The PDK used here is ASAP7 with modified .lib files: the timing, capacitance and power values were changed, while the .lef, .gds and wire RC files are unchanged. All results below are for the modified .lib, and differ from what the original PDK gives.

--- src/rtl/brownout_monitor.sv ---
// brownout_monitor: supply brownout detector fed by an ADC sample stream.
// Trip threshold and drop-rate limit come from supply_vol/min_vol. Slow sags
// are debounced, fast collapses trip at once, and release waits through a
// hysteresis plus hold-off window.
// Optional build macro BOD_EVENT_CNT_EN enables the brownout entry counter;
// without it event_cnt is tied to zero.
module brownout_monitor #(
   parameter int DATA_W      = 8,
   parameter int RATE_SHIFT  = 3,
   parameter int DEBOUNCE    = 4,
   parameter int HYST        = 2,
   parameter int HOLD_CYCLES = 16
) (
   input  logic              clk,
   input  logic              rst,
   input  logic              sample_valid,
   input  logic [DATA_W-1:0] adc_in,
   input  logic [DATA_W-1:0] supply_vol,
   input  logic [DATA_W-1:0] min_vol,
   output logic              brownout,
   output logic              warn,
   output logic [1:0]        state,
   output logic [DATA_W-1:0] drop_rate,
   output logic [7:0]        event_cnt
);

   typedef enum logic [1:0] {
      ST_NORMAL   = 2'd0,
      ST_WARN     = 2'd1,
      ST_BROWNOUT = 2'd2,
      ST_RECOVER  = 2'd3
   } state_t;

   localparam int CNT_W  = (DEBOUNCE    < 1) ? 1 : $clog2(DEBOUNCE + 1);
   localparam int HOLD_W = (HOLD_CYCLES < 1) ? 1 : $clog2(HOLD_CYCLES + 1);

   // Midpoint of two codes, summed one bit wider so it cannot overflow.
   function automatic logic [DATA_W-1:0] mid_code(input logic [DATA_W-1:0] a,
                                                  input logic [DATA_W-1:0] b);
      logic [DATA_W:0] sum;
      sum = {1'b0, a} + {1'b0, b};
      return sum[DATA_W:1];
   endfunction

   // Add a small offset, clamping at full scale instead of wrapping.
   function automatic logic [DATA_W-1:0] sat_add(input logic [DATA_W-1:0] a,
                                                 input logic [DATA_W:0]   inc);
      logic [DATA_W:0] sum;
      sum = {1'b0, a} + inc;
      return sum[DATA_W] ? {DATA_W{1'b1}} : sum[DATA_W-1:0];
   endfunction

   // Allowed per-sample drop; an inverted supply/min pair gives no margin.
   function automatic logic [DATA_W-1:0] rate_limit(input logic [DATA_W-1:0] sup,
                                                    input logic [DATA_W-1:0] mn);
      logic [DATA_W-1:0] diff;
      diff = sup - mn;
      return (sup >= mn) ? (diff >> RATE_SHIFT) : '0;
   endfunction

   logic [DATA_W-1:0] thr_p1, rate_lim_p1, rec_thr_p1;
   logic [DATA_W-1:0] prev_q;
   logic              prev_valid_q;
   logic [DATA_W-1:0] drop;
   logic              below, fast_trip;
   state_t            state_q, state_d;
   logic [CNT_W-1:0]  cnt_q, cnt_d;
   logic [HOLD_W-1:0] hold_q, hold_d;

   // Stage p1: thresholds registered from the current supply/min codes.
   always_ff @(posedge clk) begin
      if (rst) begin
         thr_p1      <= '0;
         rate_lim_p1 <= '0;
         rec_thr_p1  <= '0;
      end else begin
         thr_p1      <= mid_code(supply_vol, min_vol);
         rate_lim_p1 <= rate_limit(supply_vol, min_vol);
         rec_thr_p1  <= sat_add(mid_code(supply_vol, min_vol), (DATA_W+1)'(HYST));
      end
   end

   // Sample-to-sample drop against the previous valid sample; rises count as 0.
   always_comb begin
      drop = '0;
      if (prev_valid_q && (prev_q > adc_in))
         drop = prev_q - adc_in;
      below     = (adc_in < thr_p1);
      fast_trip = below && (drop > rate_lim_p1);
   end

   // Remember the last valid sample and publish its drop.
   always_ff @(posedge clk) begin
      if (rst) begin
         prev_q       <= '0;
         prev_valid_q <= 1'b0;
         drop_rate    <= '0;
      end else if (sample_valid) begin
         prev_q       <= adc_in;
         prev_valid_q <= 1'b1;
         drop_rate    <= drop;
      end
   end

   // Next-state logic: sample-driven except the hold-off count in RECOVER.
   always_comb begin
      state_d = state_q;
      cnt_d   = cnt_q;
      hold_d  = hold_q;
      case (state_q)
         ST_NORMAL: begin
            if (sample_valid && below) begin
               if (fast_trip || (DEBOUNCE <= 1)) begin
                  state_d = ST_BROWNOUT;
                  cnt_d   = '0;
               end else begin
                  state_d = ST_WARN;
                  cnt_d   = CNT_W'(1);
               end
            end
         end
         ST_WARN: begin
            if (sample_valid) begin
               if (!below) begin
                  state_d = ST_NORMAL;
                  cnt_d   = '0;
               end else if (fast_trip || ((int'(cnt_q) + 1) >= DEBOUNCE)) begin
                  state_d = ST_BROWNOUT;
                  cnt_d   = '0;
               end else if (cnt_q != {CNT_W{1'b1}}) begin
                  cnt_d = cnt_q + CNT_W'(1);
               end
            end
         end
         ST_BROWNOUT: begin
            if (sample_valid && (adc_in >= rec_thr_p1)) begin
               state_d = ST_RECOVER;
               hold_d  = '0;
            end
         end
         ST_RECOVER: begin
            if (sample_valid && (adc_in < rec_thr_p1)) begin
               state_d = ST_BROWNOUT;
               hold_d  = '0;
            end else if (int'(hold_q) >= (HOLD_CYCLES - 1)) begin
               state_d = ST_NORMAL;
               hold_d  = '0;
            end else if (hold_q != {HOLD_W{1'b1}}) begin
               hold_d = hold_q + HOLD_W'(1);
            end
         end
         default: begin
            state_d = ST_NORMAL;
            cnt_d   = '0;
            hold_d  = '0;
         end
      endcase
   end

   // State register with outputs registered from the next state.
   always_ff @(posedge clk) begin
      if (rst) begin
         state_q  <= ST_NORMAL;
         cnt_q    <= '0;
         hold_q   <= '0;
         brownout <= 1'b0;
         warn     <= 1'b0;
      end else begin
         state_q  <= state_d;
         cnt_q    <= cnt_d;
         hold_q   <= hold_d;
         brownout <= (state_d == ST_BROWNOUT) || (state_d == ST_RECOVER);
         warn     <= (state_d == ST_WARN);
      end
   end

   assign state = state_q;

`ifdef BOD_EVENT_CNT_EN
   logic       enter_bo;
   logic [7:0] event_cnt_q;

   assign enter_bo = (state_d == ST_BROWNOUT) &&
                     ((state_q == ST_NORMAL) || (state_q == ST_WARN));

   // Count fresh brownout entries; re-entry from RECOVER is the same event.
   always_ff @(posedge clk) begin
      if (rst)
         event_cnt_q <= '0;
      else if (enter_bo && (event_cnt_q != 8'hFF))
         event_cnt_q <= event_cnt_q + 8'd1;
   end

   assign event_cnt = event_cnt_q;
`else
   assign event_cnt = '0;
`endif

endmodule
--- config.mk ---
export PLATFORM = asap7
export DESIGN_NAME = brownout_monitor
export DESIGN_NICKNAME = d
export VERILOG_FILES = /design/src/rtl/brownout_monitor.sv
export SDC_FILE = /design/constraint.sdc
export NUM_CORES = 1
export LEC_CHECK = 0
export ABC_AREA = 1
export BUFFER_PORTS_ARGS = -buffer_cell BUFx4_ASAP7_75t_R
export CAP_MARGIN = 5
export CORE_MARGIN = 1.2
export CORE_UTILIZATION = 50
export CORNER = TC
export CTS_CLUSTER_SIZE = 24
export DETAILED_ROUTE_END_ITERATION = 10
export PLACE_DENSITY = 0.77
export SYNTH_ARGS = -nofsm -noshare
export SYNTH_HDL_FRONTEND = slang
export SYNTH_SLANG_ARGS = --single-unit
export TC_NLDM_LIB_FILES = /design/modified/asap7sc7p5t_AO_RVT_TT_nldm_211120.lib /design/modified/asap7sc7p5t_INVBUF_RVT_TT_nldm_220122.lib /design/modified/asap7sc7p5t_OA_RVT_TT_nldm_211120.lib /design/modified/asap7sc7p5t_SIMPLE_RVT_TT_nldm_211120.lib /design/modified/asap7sc7p5t_SEQ_RVT_TT_nldm_220123.lib
--- constraint.sdc ---
# times in ps, capacitances in fF
create_clock -name clk -period 1680 [get_ports clk]
set_input_delay 252 -clock clk [delete_from_list [all_inputs] [get_ports clk]]
set_output_delay 252 -clock clk [all_outputs]
set_load 0.5 [all_outputs]
--- asap7_excerpts/config.mk ---
# Some lines of asap7/config.mk
# The design's config.mk overrides what is set with ?=.
export DONT_USE_CELLS          = *x1p*_ASAP7* *xp*_ASAP7*
export DONT_USE_CELLS          += SDF* ICG*
export MIN_ROUTING_LAYER       ?= M2
export MIN_CLK_ROUTING_LAYER   ?= M4
export MAX_ROUTING_LAYER       ?= M7
--- asap7_excerpts/tech.lef ---
# Some lines of asap7/lef/asap7_tech_1x_201209.lef
LAYER M2
  TYPE ROUTING ;
  DIRECTION HORIZONTAL ;
  WIDTH 0.018 ;
  PITCH 0.045 0.036 ;
END M2
LAYER M3
  TYPE ROUTING ;
  DIRECTION VERTICAL ;
  PITCH 0.036 ;
  WIDTH 0.018 ;
END M3
LAYER M4
  TYPE ROUTING ;
  DIRECTION HORIZONTAL ;
  PITCH 0.048 ;
  WIDTH 0.024 ;
END M4
LAYER M5
  TYPE ROUTING ;
  DIRECTION VERTICAL ;
  PITCH 0.048 ;
  WIDTH 0.024 ;
END M5
LAYER M6
  TYPE ROUTING ;
  DIRECTION HORIZONTAL ;
  PITCH 0.064 ;
  WIDTH 0.032 ;
END M6
LAYER M7
  TYPE ROUTING ;
  DIRECTION VERTICAL ;
  PITCH 0.064 ;
  WIDTH 0.032 ;
  TYPE ROUTING ;
  DIRECTION VERTICAL ;
END M7
# Some lines of asap7/lef/asap7sc7p5t_28_R_1x_220121a.lef
SITE asap7sc7p5t
  CLASS CORE ;
  SIZE 0.054 BY 0.270 ;
END asap7sc7p5t
--- asap7_excerpts/setRC.tcl ---
# Some lines of asap7/setRC.tcl
# Resistance in kohm and capacitance in fF, per um of wire. Final timing uses extracted values instead.
set_layer_rc -layer M2 -resistance 4.62311E-02 -capacitance 1.84542E-01
set_layer_rc -layer M3 -resistance 3.63251E-02 -capacitance 1.53955E-01
set_layer_rc -layer M4 -resistance 2.03083E-02 -capacitance 1.89434E-01
set_layer_rc -layer M5 -resistance 1.93005E-02 -capacitance 1.71593E-01
set_layer_rc -layer M6 -resistance 1.18619E-02 -capacitance 1.76146E-01
set_layer_rc -layer M7 -resistance 1.25311E-02 -capacitance 1.47030E-01
set_wire_rc -signal -resistance 3.23151E-02 -capacitance 1.73323E-01
set_wire_rc -clock -resistance 5.13971E-02 -capacitance 1.44549E-01
--- asap7_excerpts/modified/cells.lib ---
/* modified .lib: these are not the original PDK's values */
/* Excerpt of the modified library that the flow read. Cells: for some kinds of gate, the type with
   the most total area after synthesis of the first run. It also covers part of the worst setup path
   after synthesis of the first run. Delay tables are given for some arcs of that path, cut to the
   rows and columns near its slews and loads. Where several tables fit an arc's edges, the slowest
   sets its delay; tables that set no delay on this path are left out. The other tables are samples,
   cut to their first index points. All files have the units and conditions of the first. Everything
   else is left out. */
/* /design/modified/asap7sc7p5t_AO_RVT_TT_nldm_211120.lib (modified) */
library (asap7sc7p5t_AO_RVT_TT_nldm_211120) {
  delay_model : table_lookup;
  capacitive_load_unit (1,ff);
  leakage_power_unit : "1pW";
  time_unit : "1ps";
  voltage_unit : "1V";
  nom_voltage : 0.7;
  lu_table_template (delay_template_7x7_x1) {
    variable_1 : input_net_transition;
    variable_2 : total_output_net_capacitance;
  }
  power_lut_template (power_template_7x7_x1) {
    variable_1 : input_transition_time;
    variable_2 : total_output_net_capacitance;
  }
  cell (AOI21x1_ASAP7_75t_R) {
    area : 0.11664;
    leakage_power () {
      value : 135.846;
    }
    pin (Y) {
      direction : output;
      function : "(!A1 * !B) + (!A2 * !B)";
      max_capacitance : 23.04;
      timing () {
        related_pin : "A1";
        timing_sense : negative_unate;
        timing_type : combinational;
        cell_rise (delay_template_7x7_x1) {
          index_1 ("5, 10, 20");
          index_2 ("0.36, 0.72");
          values ( \
            "8.47071, 10.0548", \
            "9.76368, 11.3328", \
            "11.6929, 13.5818" \
          );
        }
      }
      internal_power () {
        related_pin : "B";
        when : "(!A1 * !A2)";
        rise_power (power_template_7x7_x1) {
          index_1 ("5, 10, 20");
          index_2 ("0.36, 0.72, 1.44");
          values ( \
            "0.25873, 0.262756, 0.267668", \
            "0.25287, 0.257877, 0.262407", \
            "0.252603, 0.252541, 0.254113" \
          );
        }
      }
    }
    pin (A1) {
      direction : input;
      capacitance : 1.02352;
      rise_capacitance : 1.01092;
      fall_capacitance : 1.02352;
    }
    pin (A2) {
      direction : input;
      capacitance : 0.886226;
      rise_capacitance : 0.886226;
      fall_capacitance : 0.885468;
    }
    pin (B) {
      direction : input;
      capacitance : 1.04362;
      rise_capacitance : 1.04362;
      fall_capacitance : 1.04181;
    }
  }
}
/* /design/modified/asap7sc7p5t_INVBUF_RVT_TT_nldm_220122.lib (modified) */
library (asap7sc7p5t_INVBUF_RVT_TT_nldm_211120) {
  lu_table_template (delay_template_7x7_x1) {
    variable_1 : input_net_transition;
    variable_2 : total_output_net_capacitance;
  }
  power_lut_template (power_template_7x7_x1) {
    variable_1 : input_transition_time;
    variable_2 : total_output_net_capacitance;
  }
  cell (BUFx2_ASAP7_75t_R) {
    area : 0.0729;
    leakage_power () {
      value : 178.718;
    }
    pin (Y) {
      direction : output;
      function : "A";
      max_capacitance : 92.16;
      timing () {
        related_pin : "A";
        timing_sense : positive_unate;
        timing_type : combinational;
        cell_rise (delay_template_7x7_x1) {
          index_1 ("5, 10, 20");
          index_2 ("1.44, 2.88, 5.76");
          values ( \
            "13.8827, 16.6007, 21.4986", \
            "15.3399, 18.0009, 22.9885", \
            "17.9882, 20.6672, 25.5434" \
          );
        }
      }
    }
    pin (A) {
      direction : input;
      capacitance : 0.577021;
      rise_capacitance : 0.577021;
      fall_capacitance : 0.576968;
    }
  }
  cell (INVx1_ASAP7_75t_R) {
    area : 0.04374;
    leakage_power () {
      value : 37.8575;
    }
    pin (Y) {
      direction : output;
      function : "!A";
      max_capacitance : 46.08;
      timing () {
        related_pin : "A";
        timing_sense : negative_unate;
        timing_type : combinational;
        cell_rise (delay_template_7x7_x1) {
          index_1 ("10, 20, 40, 80");
          index_2 ("0.72, 1.44, 2.88");
          values ( \
            "8.96034, 11.9644, 17.8323", \
            "11.941, 15.7267, 21.7995", \
            "16.1606, 21.3196, 29.0832", \
            "21.7163, 28.967, 39.9029" \
          );
        }
        cell_fall (delay_template_7x7_x1) {
          index_1 ("20, 40, 80, 160");
          index_2 ("1.44, 2.88");
          values ( \
            "13.7755, 18.9538", \
            "18.3573, 25.3207", \
            "24.4294, 34.1925", \
            "32.1761, 45.6965" \
          );
        }
      }
      internal_power () {
        related_pin : "A";
        rise_power (power_template_7x7_x1) {
          index_1 ("5, 10");
          index_2 ("0.72, 1.44, 2.88");
          values ( \
            "0.106987, 0.109786, 0.111677", \
            "0.102289, 0.104929, 0.105738" \
          );
        }
      }
    }
    pin (A) {
      direction : input;
      capacitance : 0.551736;
      rise_capacitance : 0.551736;
      fall_capacitance : 0.551486;
    }
  }
}
/* /design/modified/asap7sc7p5t_OA_RVT_TT_nldm_211120.lib (modified) */
library (asap7sc7p5t_OA_RVT_TT_nldm_211120) {
  lu_table_template (delay_template_7x7_x1) {
    variable_1 : input_net_transition;
    variable_2 : total_output_net_capacitance;
  }
  cell (OA21x2_ASAP7_75t_R) {
    area : 0.10206;
    leakage_power () {
      value : 147.592;
    }
    pin (Y) {
      direction : output;
      function : "(A1 * B) + (A2 * B)";
      max_capacitance : 92.16;
      timing () {
        related_pin : "A1";
        timing_sense : positive_unate;
        timing_type : combinational;
        cell_rise (delay_template_7x7_x1) {
          index_1 ("10, 20, 40");
          index_2 ("1.44, 2.88");
          values ( \
            "25.7088, 29.8987", \
            "29.4722, 33.5984", \
            "35.8196, 40.0351" \
          );
        }
      }
    }
    pin (A1) {
      direction : input;
      capacitance : 0.665621;
      rise_capacitance : 0.656574;
      fall_capacitance : 0.665621;
    }
    pin (A2) {
      direction : input;
      capacitance : 0.701869;
      rise_capacitance : 0.700709;
      fall_capacitance : 0.701869;
    }
    pin (B) {
      direction : input;
      capacitance : 0.687185;
      rise_capacitance : 0.687185;
      fall_capacitance : 0.678133;
    }
  }
}
/* /design/modified/asap7sc7p5t_SIMPLE_RVT_TT_nldm_211120.lib (modified) */
library (asap7sc7p5t_SIMPLE_RVT_TT_nldm_211120) {
  lu_table_template (delay_template_7x7_x1) {
    variable_1 : input_net_transition;
    variable_2 : total_output_net_capacitance;
  }
  cell (AND2x2_ASAP7_75t_R) {
    area : 0.08748;
    leakage_power () {
      value : 104.85;
    }
    pin (Y) {
      direction : output;
      function : "(A * B)";
      max_capacitance : 92.16;
      timing () {
        related_pin : "A";
        timing_sense : positive_unate;
        timing_type : combinational;
        cell_fall (delay_template_7x7_x1) {
          index_1 ("5, 10");
          index_2 ("1.44, 2.88");
          values ( \
            "17.7928, 20.5803", \
            "19.3353, 22.2088" \
          );
        }
      }
    }
    pin (A) {
      direction : input;
      capacitance : 0.507492;
      rise_capacitance : 0.507492;
      fall_capacitance : 0.493608;
    }
    pin (B) {
      direction : input;
      capacitance : 0.552638;
      rise_capacitance : 0.552326;
      fall_capacitance : 0.552638;
    }
  }
  cell (FAx1_ASAP7_75t_R) {
    area : 0.20412;
    leakage_power () {
      value : 199.458;
    }
    pin (CON) {
      direction : output;
      function : "(!A * !B) + (!A * !CI) + (!B * !CI)";
      max_capacitance : 46.08;
      timing () {
        related_pin : "CI";
        timing_sense : negative_unate;
        timing_type : combinational;
        when : "(A * !B)";
        cell_fall (delay_template_7x7_x1) {
          index_1 ("20, 40, 80");
          index_2 ("0.72, 1.44, 2.88");
          values ( \
            "20.9627, 25.751, 35.176", \
            "27.1302, 32.9436, 42.3618", \
            "35.4385, 43.0107, 55.5595" \
          );
        }
      }
    }
    pin (SN) {
      direction : output;
      function : "(A * B * !CI) + (A * !B * CI) + (!A * B * CI) + (!A * !B * !CI)";
      max_capacitance : 46.08;
    }
    pin (A) {
      direction : input;
      capacitance : 2.37505;
      rise_capacitance : 2.37028;
      fall_capacitance : 2.37505;
    }
    pin (B) {
      direction : input;
      capacitance : 2.59572;
      rise_capacitance : 2.59462;
      fall_capacitance : 2.59572;
    }
    pin (CI) {
      direction : input;
      capacitance : 1.9428;
      rise_capacitance : 1.93999;
      fall_capacitance : 1.9428;
    }
  }
  cell (NAND2x1_ASAP7_75t_R) {
    area : 0.08748;
    leakage_power () {
      value : 112.22;
    }
    pin (Y) {
      direction : output;
      function : "(!A) + (!B)";
      max_capacitance : 46.08;
      timing () {
        related_pin : "A";
        timing_sense : negative_unate;
        timing_type : combinational;
        cell_rise (delay_template_7x7_x1) {
          index_1 ("5, 10");
          index_2 ("0.72, 1.44, 2.88");
          values ( \
            "8.40545, 10.8065, 15.4895", \
            "9.79493, 12.2747, 16.9421" \
          );
        }
      }
    }
    pin (A) {
      direction : input;
      capacitance : 1.28724;
      rise_capacitance : 1.28724;
      fall_capacitance : 1.24016;
    }
    pin (B) {
      direction : input;
      capacitance : 1.28743;
      rise_capacitance : 1.2855;
      fall_capacitance : 1.28743;
    }
  }
  cell (NOR2x1_ASAP7_75t_R) {
    area : 0.08748;
    leakage_power () {
      value : 52.5202;
    }
    pin (Y) {
      direction : output;
      function : "(!A * !B)";
      max_capacitance : 46.08;
      timing () {
        related_pin : "A";
        timing_sense : negative_unate;
        timing_type : combinational;
        cell_rise (delay_template_7x7_x1) {
          index_1 ("5, 10, 20");
          index_2 ("0.72, 1.44");
          values ( \
            "12.06, 15.7057", \
            "14.0138, 17.6883", \
            "17.1159, 21.2047" \
          );
        }
      }
    }
    pin (A) {
      direction : input;
      capacitance : 1.28174;
      rise_capacitance : 1.23359;
      fall_capacitance : 1.28174;
    }
    pin (B) {
      direction : input;
      capacitance : 1.30199;
      rise_capacitance : 1.30199;
      fall_capacitance : 1.29883;
    }
  }
  cell (OR2x2_ASAP7_75t_R) {
    area : 0.08748;
    leakage_power () {
      value : 94.6172;
    }
    pin (Y) {
      direction : output;
      function : "(A) + (B)";
      max_capacitance : 92.16;
      timing () {
        related_pin : "A";
        timing_sense : positive_unate;
        timing_type : combinational;
        cell_rise (delay_template_7x7_x1) {
          index_1 ("5, 10");
          index_2 ("1.44, 2.88, 5.76");
          values ( \
            "25.2316, 29.8324, 38.0627", \
            "27.6375, 32.26, 40.4941" \
          );
        }
      }
    }
    pin (A) {
      direction : input;
      capacitance : 0.633396;
      rise_capacitance : 0.619322;
      fall_capacitance : 0.633396;
    }
    pin (B) {
      direction : input;
      capacitance : 0.650955;
      rise_capacitance : 0.650955;
      fall_capacitance : 0.649449;
    }
  }
  cell (TIELOx1_ASAP7_75t_R) {
    area : 0.04374;
    leakage_power () {
      value : 1.22514;
    }
    pin (L) {
      direction : output;
      function : "0";
    }
  }
  cell (XOR2x2_ASAP7_75t_R) {
    area : 0.16038;
    leakage_power () {
      value : 260.832;
    }
    pin (Y) {
      direction : output;
      function : "(A * !B) + (!A * B)";
      max_capacitance : 92.16;
      timing () {
        related_pin : "A";
        timing_sense : positive_unate;
        timing_type : combinational;
        when : "!B";
        cell_rise (delay_template_7x7_x1) {
          index_1 ("5, 10");
          index_2 ("1.44, 2.88");
          values ( \
            "20.8296, 24.3622", \
            "21.9204, 25.4506" \
          );
        }
      }
    }
    pin (A) {
      direction : input;
      capacitance : 0.810337;
      rise_capacitance : 0.738449;
      fall_capacitance : 0.810337;
    }
    pin (B) {
      direction : input;
      capacitance : 0.855387;
      rise_capacitance : 0.855387;
      fall_capacitance : 0.848617;
    }
  }
}
/* /design/modified/asap7sc7p5t_SEQ_RVT_TT_nldm_220123.lib (modified) */
library (asap7sc7p5t_SEQ_RVT_TT_nldm_220123) {
  lu_table_template (delay_template_7x7) {
    variable_1 : input_net_transition;
    variable_2 : total_output_net_capacitance;
  }
  power_lut_template (passive_power_template_7x1) {
    variable_1 : input_transition_time;
  }
  cell (DFFHQNx1_ASAP7_75t_R) {
    area : 0.2916;
    leakage_power () {
      value : 261.9;
    }
    pin (QN) {
      direction : output;
      function : "IQN";
      max_capacitance : 46.08;
      timing () {
        related_pin : "CLK";
        timing_sense : non_unate;
        timing_type : rising_edge;
        cell_rise (delay_template_7x7) {
          index_1 ("5, 10");
          index_2 ("0.72, 1.44");
          values ( \
            "48.761, 53.8288", \
            "50.5558, 55.6293" \
          );
        }
      }
    }
    pin (CLK) {
      direction : input;
      capacitance : 0.59342;
      rise_capacitance : 0.593084;
      fall_capacitance : 0.59342;
      internal_power () {
        when : "(!D * !QN)";
        fall_power (passive_power_template_7x1) {
          index_1 ("5, 10");
          values ( \
            "0.682866, 0.678782" \
          );
        }
      }
    }
    pin (D) {
      direction : input;
      capacitance : 0.698528;
      rise_capacitance : 0.698528;
      fall_capacitance : 0.694632;
    }
    ff (IQN,IQNN) {
      clocked_on : "CLK";
      next_state : "!D";
    }
  }
}
Results with the modified .lib:
# The excerpt's cells in the synthesized netlist of the first run
# lib_cell count area_um2
set synth_cells_by_type {}
lappend synth_cells_by_type {DFFHQNx1 47 13.705}
lappend synth_cells_by_type {AOI21x1 25 2.916}
lappend synth_cells_by_type {INVx1 63 2.756}
lappend synth_cells_by_type {NAND2x1 30 2.624}
lappend synth_cells_by_type {FAx1 12 2.449}
lappend synth_cells_by_type {OA21x2 23 2.347}
lappend synth_cells_by_type {XOR2x2 14 2.245}
lappend synth_cells_by_type {AND2x2 23 2.012}
lappend synth_cells_by_type {BUFx2 19 1.385}
lappend synth_cells_by_type {NOR2x1 12 1.050}
lappend synth_cells_by_type {OR2x2 4 0.350}
lappend synth_cells_by_type {TIELOx1 1 0.044}
lappend synth_cells_by_type {{other types (20)} 96 11.358}
lappend synth_cells_by_type {total 369 45.242}

# Slew, load and delay along the worst setup path after synthesis of the first run
# Ideal clock, no wire load.
dict set report synth_launch {
  path_kind {input -> register}
  port_arrival_ps 252.0
}
# lib_cell pins edges input_slew_ps fanout output_load_fF cell_delay_ps
set synth_path_arcs {}
lappend synth_path_arcs {AND2x2 A->Y fall->fall 0.0 1 1.94 17.2}
lappend synth_path_arcs {FAx1 CI->CON fall->rise 10.4 1 0.55 20.9}
lappend synth_path_arcs {INVx1 A->Y rise->fall 35.3 1 1.94 19.6}
lappend synth_path_arcs {FAx1 CI->CON fall->rise 21.8 1 1.94 37.2}
lappend synth_path_arcs {FAx1 CI->CON rise->fall 60.0 1 0.55 29.7}
lappend synth_path_arcs {INVx1 A->Y fall->rise 35.3 1 1.94 22.6}
lappend synth_path_arcs {FAx1 CI->CON rise->fall 26.6 1 1.94 31.4}
lappend synth_path_arcs {FAx1 CI->CON fall->rise 43.8 1 0.55 32.0}
lappend synth_path_arcs {INVx1 A->Y rise->fall 44.0 1 1.94 21.5}
lappend synth_path_arcs {FAx1 CI->CON fall->rise 23.9 1 0.55 25.5}
lappend synth_path_arcs {INVx1 A->Y rise->fall 38.1 1 1.94 20.3}
lappend synth_path_arcs {FAx1 CI->CON fall->rise 22.5 3 2.80 45.0}
lappend synth_path_arcs {FAx1 CON->SN rise->fall 75.1 3 2.36 40.1}
lappend synth_path_arcs {INVx1 A->Y fall->rise 60.0 2 1.09 22.1}
lappend synth_path_arcs {AND3x1 B->Y rise->rise 25.4 4 2.63 32.5}
lappend synth_path_arcs {OA21x2 A1->Y rise->rise 25.7 1 0.70 29.1}
dict set report synth_path_end {
  t_arrival_ps 698.7
  required_time_ps 1658.7
  setup_slack_ps 959.9
}

Results with the modified .lib:
==> results.sh, run 1 <==
export IMPL_status="finished, final reports clean"
export IMPL_synthArstFlopShare_pct=0
export IMPL_grt_usage_pct=6.31
export IMPL_final_setup_tns_ps=0
export IMPL_cts_root_buf="BUFx2"
export IMPL_post_place_ws_ps=908
export IMPL_power_frac_seq_pct=43.6
export IMPL_multi_input_area_sq_um=26.6
export IMPL_p_sw_uw=31.3
export IMPL_chipHeight_microns=11.9
export IMPL_cts_tree="done"
export IMPL_hold_violations=0
export IMPL_remaining_drc_errors=0
export IMPL_core_area_sq_um=86.8
export IMPL_instances_no_fill=466
export IMPL_required_ps=1714
export IMPL_wl_microns=690
export IMPL_worstPathArrival_ps=747
export IMPL_num_antenna_cells=0
export IMPL_switching_share_pct=29.8
export IMPL_ys_ff_latch=47
export IMPL_syn_inst=369
export IMPL_grt_overflow_total=0
export IMPL_drt_antenna_violating_nets=0
export IMPL_vias_per_cell=6.20
export IMPL_drt_iter0_markers=49
export IMPL_insertion_delay_ps=50
export IMPL_power_share_clock_pct=24.7
export IMPL_ctsHoldBuffers=0
export IMPL_clk_pin_slew_ps=45
export IMPL_post_cts_setup_buffers=0
export IMPL_maxSlewViolCount=0
export IMPL_ctsResizeCount=0
export IMPL_power_leakage_uw=0.0429
export IMPL_firstDrtPassIters=2
export IMPL_fin_crit_ps=713
export IMPL_cts_buffers_inserted=5
export IMPL_hold_class="reg -> reg"
export IMPL_finalSetupViolCount=0
export IMPL_grt_max_degree=26
export IMPL_vias=2890
export IMPL_ff_latch_area_sq_um=13.7
export IMPL_post_drt_wl_per_cell_microns=1.48
export IMPL_crit_path_end_kind="register"
export IMPL_p_per_area_nw_per_um2=2090
export IMPL_grt_pass1_vias=2882
export IMPL_portBuffers=38
export IMPL_cts_buffer_depth=2
export IMPL_worst_pin_slew_ps=195
export IMPL_postSynthAreaPerCell_sq_um=0.123
export IMPL_gp_congestion=0.570
export IMPL_fin_ws_ps=967
export IMPL_area_delta_synth_final_pct=11.4
export IMPL_combPwrFrac_pct=31.7
export IMPL_start_util_pct=52.2
export IMPL_cts_sinks=47
export IMPL_rsz0062_at_grt="false"
export IMPL_nets=436
export IMPL_fin_crit_sh_pct=42.4
export IMPL_htreeDepth=2
export IMPL_drive_gt1_share_pct=33.7
export IMPL_clock_fmax_mhz=1400
export IMPL_grt_pass1_wl_microns=1180
export IMPL_p_int_uw=73.9
export IMPL_path_class="in -> reg"
export IMPL_synth_cell_types=32
export IMPL_vdd_ir_drop_worst_v=0.000610
export IMPL_dieArea_sq_um=142
export IMPL_skew_ps=5.75
export IMPL_dp_hpwl_microns=571
export IMPL_syn_area_sq_um=45.2
export IMPL_synth_ff_type="DFFHQNx1"
export IMPL_slew_headroom_pct=39.1
export IMPL_n_fill_cell=452
export IMPL_die_w_microns=11.9
export IMPL_timing_max_cap_violations=0
export IMPL_synth_yosys_warnings=1
export IMPL_seq_area_frac_synth_pct=30.3
export IMPL_placedCellCount=458
export IMPL_ioPinCount=47
export IMPL_rows=34
export IMPL_path_max_fanout=4
export IMPL_start_kind="input port"
through the flow:
step	total power [uW]	utilization (%)	area (sq um)	hold slack (ps)
2_1_floorplan	76.9	-	45.5	55.9
3_3_place_gp	80.9	56.8	49.3	58.9
3_5_place_dp	81.2	56.8	49.3	59.7
4_1_cts	106	58.1	50.4	58.4
5_1_grt	108	58.1	50.4	62.0
6_report	105	58.1	50.4	59.3
cell usage in the layout, fill, tap and decap left out, types with 3 or more instances in the layout:
cell type,Yosys,layout
INVx1,63,63
DFFHQNx1,47,47
BUFx4,0,38
NAND2x1,30,30
AOI21x1,25,25
AND2x2,23,23
OA21x2,23,23
AND3x1,21,21
AO21x1,16,16
XOR2x2,14,14
NOR2x1,12,12
FAx1,12,12
OAI21x1,8,8
NAND3x1,8,8
TIELOx1,1,8
OA211x2,7,7
XNOR2x2,6,6
BUFx2,19,5
OR2x2,4,4
AOI22x1,4,4
AO22x1,4,4
MAJx2,3,3
AND2x4,3,3
OA22x2,3,3
OR3x1,3,3
logic make-up after synthesis:
kind of cell	share of synthesized area (%)
AND/OR/NAND/NOR	22.4
flip-flops	30.3
other	0.0967
XOR/XNOR	7.09
AO/OA/AOI/OAI	23.0
buffers and inverters	10.8
adder cells (fa/ha/maj)	6.28
worst max-delay path, stage by stage:
cell	delay, ps
BUFx4	18
AND2x2	20
FAx1	22
INVx1	20
FAx1	39
FAx1	31
INVx1	23
FAx1	32
FAx1	34
INVx1	22
FAx1	27
INVx1	21
FAx1	91
INVx1	28
AND3x1	34
OA21x2	30
cells in the mapped netlist, drive strengths merged, types with 4 or more instances:
cell type | count | area, sq um
AOI22 | 4 | 0.583
AOI21 | 25 | 2.92
OA21 | 23 | 2.35
FA | 12 | 2.45
AO22 | 4 | 0.525
XNOR2 | 6 | 0.962
XOR2 | 14 | 2.25
NOR2 | 12 | 1.05
NAND3 | 8 | 1.28
NAND2 | 32 | 2.92
OR2 | 4 | 0.350
AND2 | 26 | 2.45
DFFHQN | 47 | 13.7
OA211 | 7 | 0.816
AND3 | 21 | 1.84
BUF | 24 | 2.14
AO21 | 16 | 1.40
OAI21 | 8 | 0.933
INV | 63 | 2.76
power by group through the flow:
| stage | combinational (uW) | clock [uW] | sequential (uW) |
|---|---|---|---|
| after global routing | 34.9 | 27.0 | 46.1 |
| final | 33.4 | 26.0 | 45.9 |
| after global placement | 33.2 | 0 | 47.7 |
| after CTS | 33.5 | 26.2 | 45.9 |
| after floorplan | 29.5 | 0 | 47.5 |
| after detailed placement | 33.5 | 0 | 47.7 |
flip-flops by register name (all words and copies together) (netlist names):
register,flops
prev_valid_q,1
prev_q,8
state,1
cnt_q,2
rate_lim_p1,5
drop_rate,8
brownout,1
hold_q,4
warn,1
rec_thr_p1,8
thr_p1,8
worst paths after layout:
path	startpoint	end	slack, ps	cells after the start
max reg2reg	prev_q[1]	warn	1224	15
max	min_vol[0]	rec_thr_p1[4]	967	16
min	prev_valid_q	prev_valid_q	59	1
min reg2reg	prev_valid_q	prev_valid_q	59	1
layer usage:
metal / wire length [microns] / track usage [%] / up-vias
M7: 0 / 0 / -
M5: 28 / 2.23 / 0
M4: 56 / 2.16 / 25
M2: 264 / 12.8 / 1570
M3: 342 / 13.3 / 103
M6: 0 / 0 / 0
M1: - / - / 1192
layout make-up:
cell class,count,area share (%)
clock buffers,7,2.00
clock inverters,1,0.231
repair buffers,38,7.70
inverters,63,5.47
tie cells,8,0.694
flip-flops and latches,47,27.2
multi-input cells,234,52.8
well taps,68,3.94
No activity file was read; power rests on OpenSTA's default activity.
==> run 2, diff against run 1 <==
--- a/config.mk
+++ b/config.mk
@@ -5,7 +5,7 @@
 export SDC_FILE = /design/constraint.sdc
 export NUM_CORES = 1
 export LEC_CHECK = 0
-export ABC_AREA = 1
+export ABC_AREA = 0
 export BUFFER_PORTS_ARGS = -buffer_cell BUFx4_ASAP7_75t_R
 export CAP_MARGIN = 5
 export CORE_MARGIN = 1.2
@@ -13,7 +13,7 @@
 export CORNER = TC
 export CTS_CLUSTER_SIZE = 24
 export DETAILED_ROUTE_END_ITERATION = 10
-export PLACE_DENSITY = 0.77
+export PLACE_DENSITY = 0.8
 export SYNTH_ARGS = -nofsm -noshare
 export SYNTH_HDL_FRONTEND = slang
 export SYNTH_SLANG_ARGS = --single-unit
==> constraint.sdc (replaced) <==
# times in ps, capacitances in fF
create_clock -name clk -period 590 [get_ports clk]
set_input_delay 88.5 -clock clk [delete_from_list [all_inputs] [get_ports clk]]
set_output_delay 88.5 -clock clk [all_outputs]
set_load 0.5 [all_outputs]
Results with the modified .lib:
==> run 2 against run 1 <==
  * Die area down 0.32%
  * Clock skew down 0.84 ps
  * Worst setup slack worse by 920 ps
  * Clock power increased to 2.8 times the previous value
  * Sequential power increased to 2.9 times the previous value
  * Power grew to 2.9 times the previous value
  * Via count is 3.7% higher
  * Synthesized cell count down 7.0%
  * Cell area rose by 0.78%
==> results.sh, run 2 <==
export IMPL_ctsHoldBuffers=0
export IMPL_chipHeight_microns=11.9
export IMPL_drt_antenna_violating_nets=0
export IMPL_synth_xor_area_share_pct=7.15
export IMPL_final_cell_mix="47 x DFFHQNx1, 45 x INVx1, 39 x BUFx4, 20 x AND2x2, 20 x OA211x2"
export IMPL_insertion_delay_ps=49
export IMPL_htreeDepth=2
export IMPL_dp_hpwl_microns=595
export IMPL_postSynthAreaPerCell_sq_um=0.131
export IMPL_die_w_microns=11.9
export IMPL_synthArstFlopShare_pct=0
export IMPL_yosysTopAreaCellShare_pct=30.4
export IMPL_slew_headroom_pct=43.1
export IMPL_nets=414
export IMPL_grt_max_degree=24
export IMPL_finalSetupViolCount=0
export IMPL_multi_input_area_sq_um=27.3
export IMPL_synthAdderAreaFrac_pct=7.76
export IMPL_p_per_area_nw_per_um2=5940
export IMPL_hold_violations=0
export IMPL_post_dp_cell_area_sq_um=49.6
export IMPL_grt_pass1_wl_microns=1280
export IMPL_ys_top_cells_by_count="47 x DFFHQNx1, 45 x INVx1, 21 x AND2x2"
export IMPL_utilization_pct=58.5
export IMPL_syn_area_sq_um=45.1
export IMPL_synth_simple_area_share_pct=19.9
export IMPL_hold_class="reg -> reg"
export IMPL_drt_iter0_markers=115
export IMPL_vdd_ir_drop_worst_v=0.00176
export IMPL_m3_length_microns=378
export IMPL_cts_buffers_inserted=5
export IMPL_crit_path_end_kind="register"
export IMPL_hold_start="prev_valid_q"
export IMPL_start_util_pct=51.9
export IMPL_cts_tree="done"
export IMPL_path_max_fanout=5
export IMPL_r2r_setup_slack_ps=106
export IMPL_hold_end="prev_valid_q"
export IMPL_yosysMostFrequentCell="DFFHQNx1"
export IMPL_worst_pin_slew_ps=182
export IMPL_ioPinCount=47
export IMPL_m2_length_microns=281
export IMPL_synth_yosys_warnings=1
export IMPL_reg2reg_depth=11
export IMPL_vias_per_cell=6.75
export IMPL_clk_pin_slew_ps=41
export IMPL_skew_ps=4.91
export IMPL_wl_microns=752
export IMPL_rsz0062_at_grt="false"
export IMPL_grt_usage_pct=6.80
export IMPL_post_drt_wl_per_cell_microns=1.69
export IMPL_cts_sinks=47
export IMPL_maxSlewViolCount=0
export IMPL_ys_ff_latch=47
export IMPL_remaining_drc_errors=0
export IMPL_hold_depth=1
export IMPL_layout_commonest_cell="DFFHQNx1"
export IMPL_path_class="in -> reg"
export IMPL_core_area_sq_um=86.8
export IMPL_grt_overflow_total=0
export IMPL_drive_gt1_share_pct=42.6
export IMPL_timing_max_cap_violations=0
export IMPL_syn_inst=343
export IMPL_reg2reg_from="prev_q[0]"
export IMPL_num_antenna_cells=0
export IMPL_status="finished, final reports clean"
export IMPL_fin_area_sq_um=50.8
export IMPL_seq_area_frac_synth_pct=30.4
export IMPL_firstDrtPassIters=4
export IMPL_synth_compound_area_share_pct=25.6
export IMPL_synth_area_leader_cell="DFFHQNx1"
export IMPL_area_delta_synth_final_pct=12.7
export IMPL_cts_root_buf="BUFx2"
export IMPL_required_ps=621
export IMPL_r2r_end="warn"
export IMPL_fin_crit_ps=547
export IMPL_fin_crit_sh_pct=92.8
export IMPL_n_fill_cell=436
export IMPL_grt_pass1_vias=2947
export IMPL_ff_latch_area_sq_um=13.7
export IMPL_wl_m4_microns=57
export IMPL_power_leakage_uw=0.0416
export IMPL_clock_fmax_mhz=1830
export IMPL_vias=2997
export IMPL_synth_area_leaders="DFFHQNx1 30%, FAx1 5.4%, OA211x2 5.2%"
export IMPL_rows=34
export IMPL_portBuffers=38
export IMPL_synth_comb_area_leader="compound AO/OA/AOI/OAI gates"
export IMPL_cts_buffer_depth=2
export IMPL_synth_cell_types=40
export IMPL_dieArea_sq_um=141
export IMPL_gp_congestion=0.571
export IMPL_synth_ff_type="DFFHQNx1"
export IMPL_start_kind="input port"
export IMPL_worstPathArrival_ps=578
run 2: cell types whose count changed in the layout (fill, tap and decap cells not counted), moves of 8 or more:
| cell | before | now |
|---|---|---|
| XOR2x2 | 14 | 6 |
| OR2x2 | 4 | 12 |
| AND3x1 | 21 | 8 |
| OR3x1 | 3 | 14 |
| NAND3x1 | 8 | 0 |
| NAND2x1 | 30 | 13 |
| OA211x2 | 7 | 20 |
| AOI21x1 | 25 | 5 |
| OA21x2 | 23 | 7 |
| INVx1 | 63 | 45 |
run 2: how the worst max path moves through the flow:
stage                     from             to  slack, ps  cells past startpoint
floorplan           min_vol[0]  rec_thr_p1[2]         -7                     12
global placement    min_vol[0]  rec_thr_p1[1]        -36                     15
detailed placement  min_vol[0]  rec_thr_p1[1]        -47                     15
CTS                 min_vol[0]  rec_thr_p1[0]          5                     15
global route        min_vol[0]  rec_thr_p1[1]         20                     13
finish              min_vol[0]  rec_thr_p1[2]         43                     13
run 2: what timing repair did:
action                                  4_1_cts  5_1_grt
gates resized for setup                       0        0
endpoints found under the hold margin         0        0
endpoints found under the setup margin        0        3
setup buffers                                 0        1
run 2: kinds of logic (layout without fill, tap and decap cells):
kind of cell,Yosys count,count (layout)
DFF,47,47
other,1,8
and+or+nand+nor,99,99
adders and majority gates,20,20
AOI/OAI and AO/OA,85,85
buffers and inverters,71,97
xor gates and xnor gates,20,20
run 2: layout make-up:
class / instances / area share [%]
Multi-Input combinational cell: 224 / 53.7
Sequential cell: 47 / 27.0
Timing Repair Buffer: 44 / 8.67
Tap cell: 68 / 3.90
Inverter: 45 / 3.88
Clock buffer: 8 / 2.18
Tie cell: 8 / 0.689
run 2: routing by layer:
metal / share of wire [%] / up-vias / global-route usage (%)
M1: - / 1196 / -
M2: 37 / 1643 / 14.0
M3: 50 / 129 / 14.5
M4: 7.6 / 29 / 2.04
M5: 4.7 / 0 / 2.50
M6: 0 / 0 / 0
M7: 0 / - / 0
run 2: per-stage QoR:
step | setup slack (ps) | std cells | hold WS, ps | power [uW] | setup TNS, ps
6_report | 42.8 | 444 | 57.7 | 302 | 0
5_1_grt | 20.3 | 444 | 59.9 | 310 | 0
4_1_cts | 5.31 | 443 | 57.4 | 302 | 0
3_5_place_dp | -46.7 | 435 | 58.8 | 232 | -222
3_3_place_gp | -35.9 | 435 | 58.4 | 231 | -138
2_1_floorplan | -7.10 | 350 | 56.4 | 217 | -18.3
run 2: critical path, stage by stage:
cell	delay [ps]
BUFx4	19
AND2x4	17
FAx1	21
INVx1	20
FAx1	39
FAx1	31
INVx1	23
FAx1	32
FAx1	72
OR4x1	68
OR2x2	50
OR4x1	79
OAI21x1	18
run 2: power by group:
group,switching (uW),internal [uW]
combinational,42.5,54.2
sequential,6.94,124
clock,36.5,37.3
==> run 3, diff against run 2 <==
--- a/config.mk
+++ b/config.mk
@@ -5,7 +5,7 @@
 export SDC_FILE = /design/constraint.sdc
 export NUM_CORES = 1
 export LEC_CHECK = 0
-export ABC_AREA = 0
+export ABC_AREA = 1
 export BUFFER_PORTS_ARGS = -buffer_cell BUFx4_ASAP7_75t_R
 export CAP_MARGIN = 5
 export CORE_MARGIN = 1.2
==> constraint.sdc (replaced) <==
# times in ps, capacitances in fF
create_clock -name clk -period 460 [get_ports clk]
set_input_delay 69 -clock clk [delete_from_list [all_inputs] [get_ports clk]]
set_output_delay 69 -clock clk [all_outputs]
set_load 0.5 [all_outputs]
Results with the modified .lib:
==> run 3 against run 2 <==
  * The run now ends with setup timing unresolved
  * Global-route usage decreased by 0.33 points
  * Flip-flop and latch count unchanged
  * First-iteration DRC count decreased by 28%
  * Clock power decreased by 6.5%
  * Via count decreased by 2.5%
  * Non-clock buffer count increased by 11
  * Highest routed layer unchanged
==> results.sh, run 3 (same netlist as run 1, synthesis figures left out) <==
export IMPL_cts_tree="done"
export IMPL_instances_no_fill=483
export IMPL_vias=2923
export IMPL_m3_length_microns=361
export IMPL_m2_length_microns=276
export IMPL_reg2reg_depth=15
export IMPL_status="finished with violations"
export IMPL_dp_hpwl_microns=586
export IMPL_area_delta_synth_final_pct=14.7
export IMPL_remaining_drc_errors=0
export IMPL_cts_sinks=47
export IMPL_vias_per_cell=6.05
export IMPL_ctsHoldBuffers=0
export IMPL_critPathTopFamily="adder cells"
export IMPL_grt_pass1_wl_microns=1200
export IMPL_crit_path_end_kind="register"
export IMPL_maxSlewViolCount=0
export IMPL_finalSetupViolCount=6
export IMPL_power_leakage_uw=0.0451
export IMPL_worstPathArrival_ps=513
export IMPL_drive_gt1_share_pct=36.6
export IMPL_cts_root_buf="BUFx2"
export IMPL_insertion_delay_ps=51
export IMPL_layout_commonest_cell="INVx1"
export IMPL_path_depth=16
export IMPL_firstDrtPassIters=2
export IMPL_grt_max_degree=26
export IMPL_start_util_pct=52.2
export IMPL_crit_slowest_cell="FAx1"
export IMPL_grt_pass1_vias=2878
export IMPL_grt_overflow_total=0
export IMPL_path_class="in -> reg"
export IMPL_path_buf_inv=6
export IMPL_final_cell_mix="63 x INVx1, 47 x DFFHQNx1, 36 x BUFx4, 30 x NAND2x1, 25 x AOI21x1"
export IMPL_hold_depth=2
export IMPL_dieArea_sq_um=142
export IMPL_grt_usage_pct=6.47
export IMPL_wl_microns=715
export IMPL_start_kind="input port"
export IMPL_hold_start="sample_valid"
export IMPL_skew_ps=5.68
export IMPL_timing_max_cap_violations=0
export IMPL_core_area_sq_um=86.8
export IMPL_nets=453
export IMPL_fin_ws_ps=-17.5
export IMPL_fin_crit_sh_pct=104
export IMPL_drt_antenna_violating_nets=0
export IMPL_die_w_microns=11.9
export IMPL_cts_buffer_depth=2
export IMPL_cpPeakStageDelay_ps=67
export IMPL_crit_chain="BUFx12f, AND2x4, FAx1, INVx1, FAx1, FAx1, INVx1, FAx1, FAx1, INVx1, FAx1, INVx1, FAx1, INVx1, AND3x4, OA21x2"
export IMPL_reg2reg_from="prev_q[1]"
export IMPL_gp_congestion=0.571
export IMPL_required_ps=495
export IMPL_worst_pin_slew_ps=194
export IMPL_cts_buffers_inserted=5
export IMPL_path_max_fanout=4
export IMPL_wl_m4_microns=43
export IMPL_drt_iter0_markers=83
export IMPL_p_per_area_nw_per_um2=7090
export IMPL_r2r_setup_slack_ps=22
export IMPL_num_antenna_cells=0
export IMPL_violations="setup timing"
export IMPL_clk_pin_slew_ps=46
export IMPL_vdd_ir_drop_worst_v=0.00201
export IMPL_holdWs_ps=37.9
export IMPL_slew_headroom_pct=39.2
export IMPL_cpMostUsedCell="FAx1"
export IMPL_rsz0062_at_grt="true"
export IMPL_chipHeight_microns=11.9
export IMPL_htreeDepth=2
export IMPL_placedCellCount=475
export IMPL_hold_class="in -> reg"
export IMPL_post_drt_wl_per_cell_microns=1.48
export IMPL_hold_end="prev_q[0]"
export IMPL_portBuffers=38
export IMPL_rows=34
export IMPL_ioPinCount=47
export IMPL_clock_fmax_mhz=2090
export IMPL_n_fill_cell=460
export IMPL_r2r_end="warn"
export IMPL_fin_crit_ps=477
export IMPL_hold_violations=0
-- run 3: changes by cell type in the layout (fill, tap and decap cells not counted), sizes merged, moves of 8 or more --
cell	before	now
OR2	12	4
OA211	20	7
OA21	7	23
AOI21	5	25
OR3	14	3
INV	45	66
BUF	52	60
AND3	9	21
NAND3	0	8
NAND2	13	32
XOR2	6	14
XNOR2	14	6
-- run 3: report_power, final --
group / internal (uW) / switching (uW)
sequential: 160 / 7.75
combinational: 72.2 / 58.8
clock: 17.0 / 52.1
-- run 3: cell type report --
class / count / area, sq um / share of cell area [%]
multi-input combinational: 234 / 26.8 / 51.6
tap: 68 / 1.98 / 3.82
clock buffer: 5 / 0.365 / 0.703
tie: 8 / 0.350 / 0.675
inverter: 63 / 2.76 / 5.31
clock inverter: 3 / 0.379 / 0.731
timing repair buffer: 55 / 5.57 / 10.7
sequential: 47 / 13.7 / 26.4
-- run 3: per-stage QoR --
stage               total power, uW  instance area [sq um]  setup WS [ps]  setup TNS, ps  util (%)
CTS                             369                   51.8          -21.6           -103      59.7
global placement                303                   50.8          -83.1           -675      58.6
finish                          368                   51.9          -17.5          -84.0      59.8
floorplan                       281                   45.6          -70.6           -495         -
global route                    377                   51.9          -38.3           -263      59.8
detailed placement              305                   50.8          -90.0           -739      58.6
-- run 3: repair_timing --
item,4_1_cts,5_1_grt
endpoints found under the setup margin,9,9
resized for setup,5,1
pin swaps,2,3
setup buffers,1,0
-- run 3: worst max path at each step --
stage | startpoint | to | slack (ps)
final | min_vol[0] | rec_thr_p1[4] | -17
after global routing | min_vol[0] | rec_thr_p1[4] | -38
after CTS | min_vol[0] | rec_thr_p1[4] | -22
after detailed placement | min_vol[0] | rec_thr_p1[4] | -90
after global placement | min_vol[0] | rec_thr_p1[1] | -83
after floorplan | min_vol[0] | rec_thr_p1[1] | -71
-- run 3: worst register-to-register path, stage delays in order, from the launching register on --
cell      delay [ps]
DFFHQNx1          84
FAx1              40
INVx1             25
FAx1              35
NAND2x1           22
AOI21x1           19
NAND2x1           11
AO22x1            24
XNOR2x2           34
NAND2x1           13
AOI21x1           15
AOI21x1           28
BUFx3             25
NAND3x1           11
AOI21x1           20
AND2x4            22
-- run 3: per-layer routing --
layer	track usage, %	part of all wire (%)	vias up
M7	0	0	-
M6	0	0	0
M5	2.47	4.6	0
M4	1.76	6.0	26
M3	13.7	50	103
M2	13.4	39	1568
M1	-	-	1226
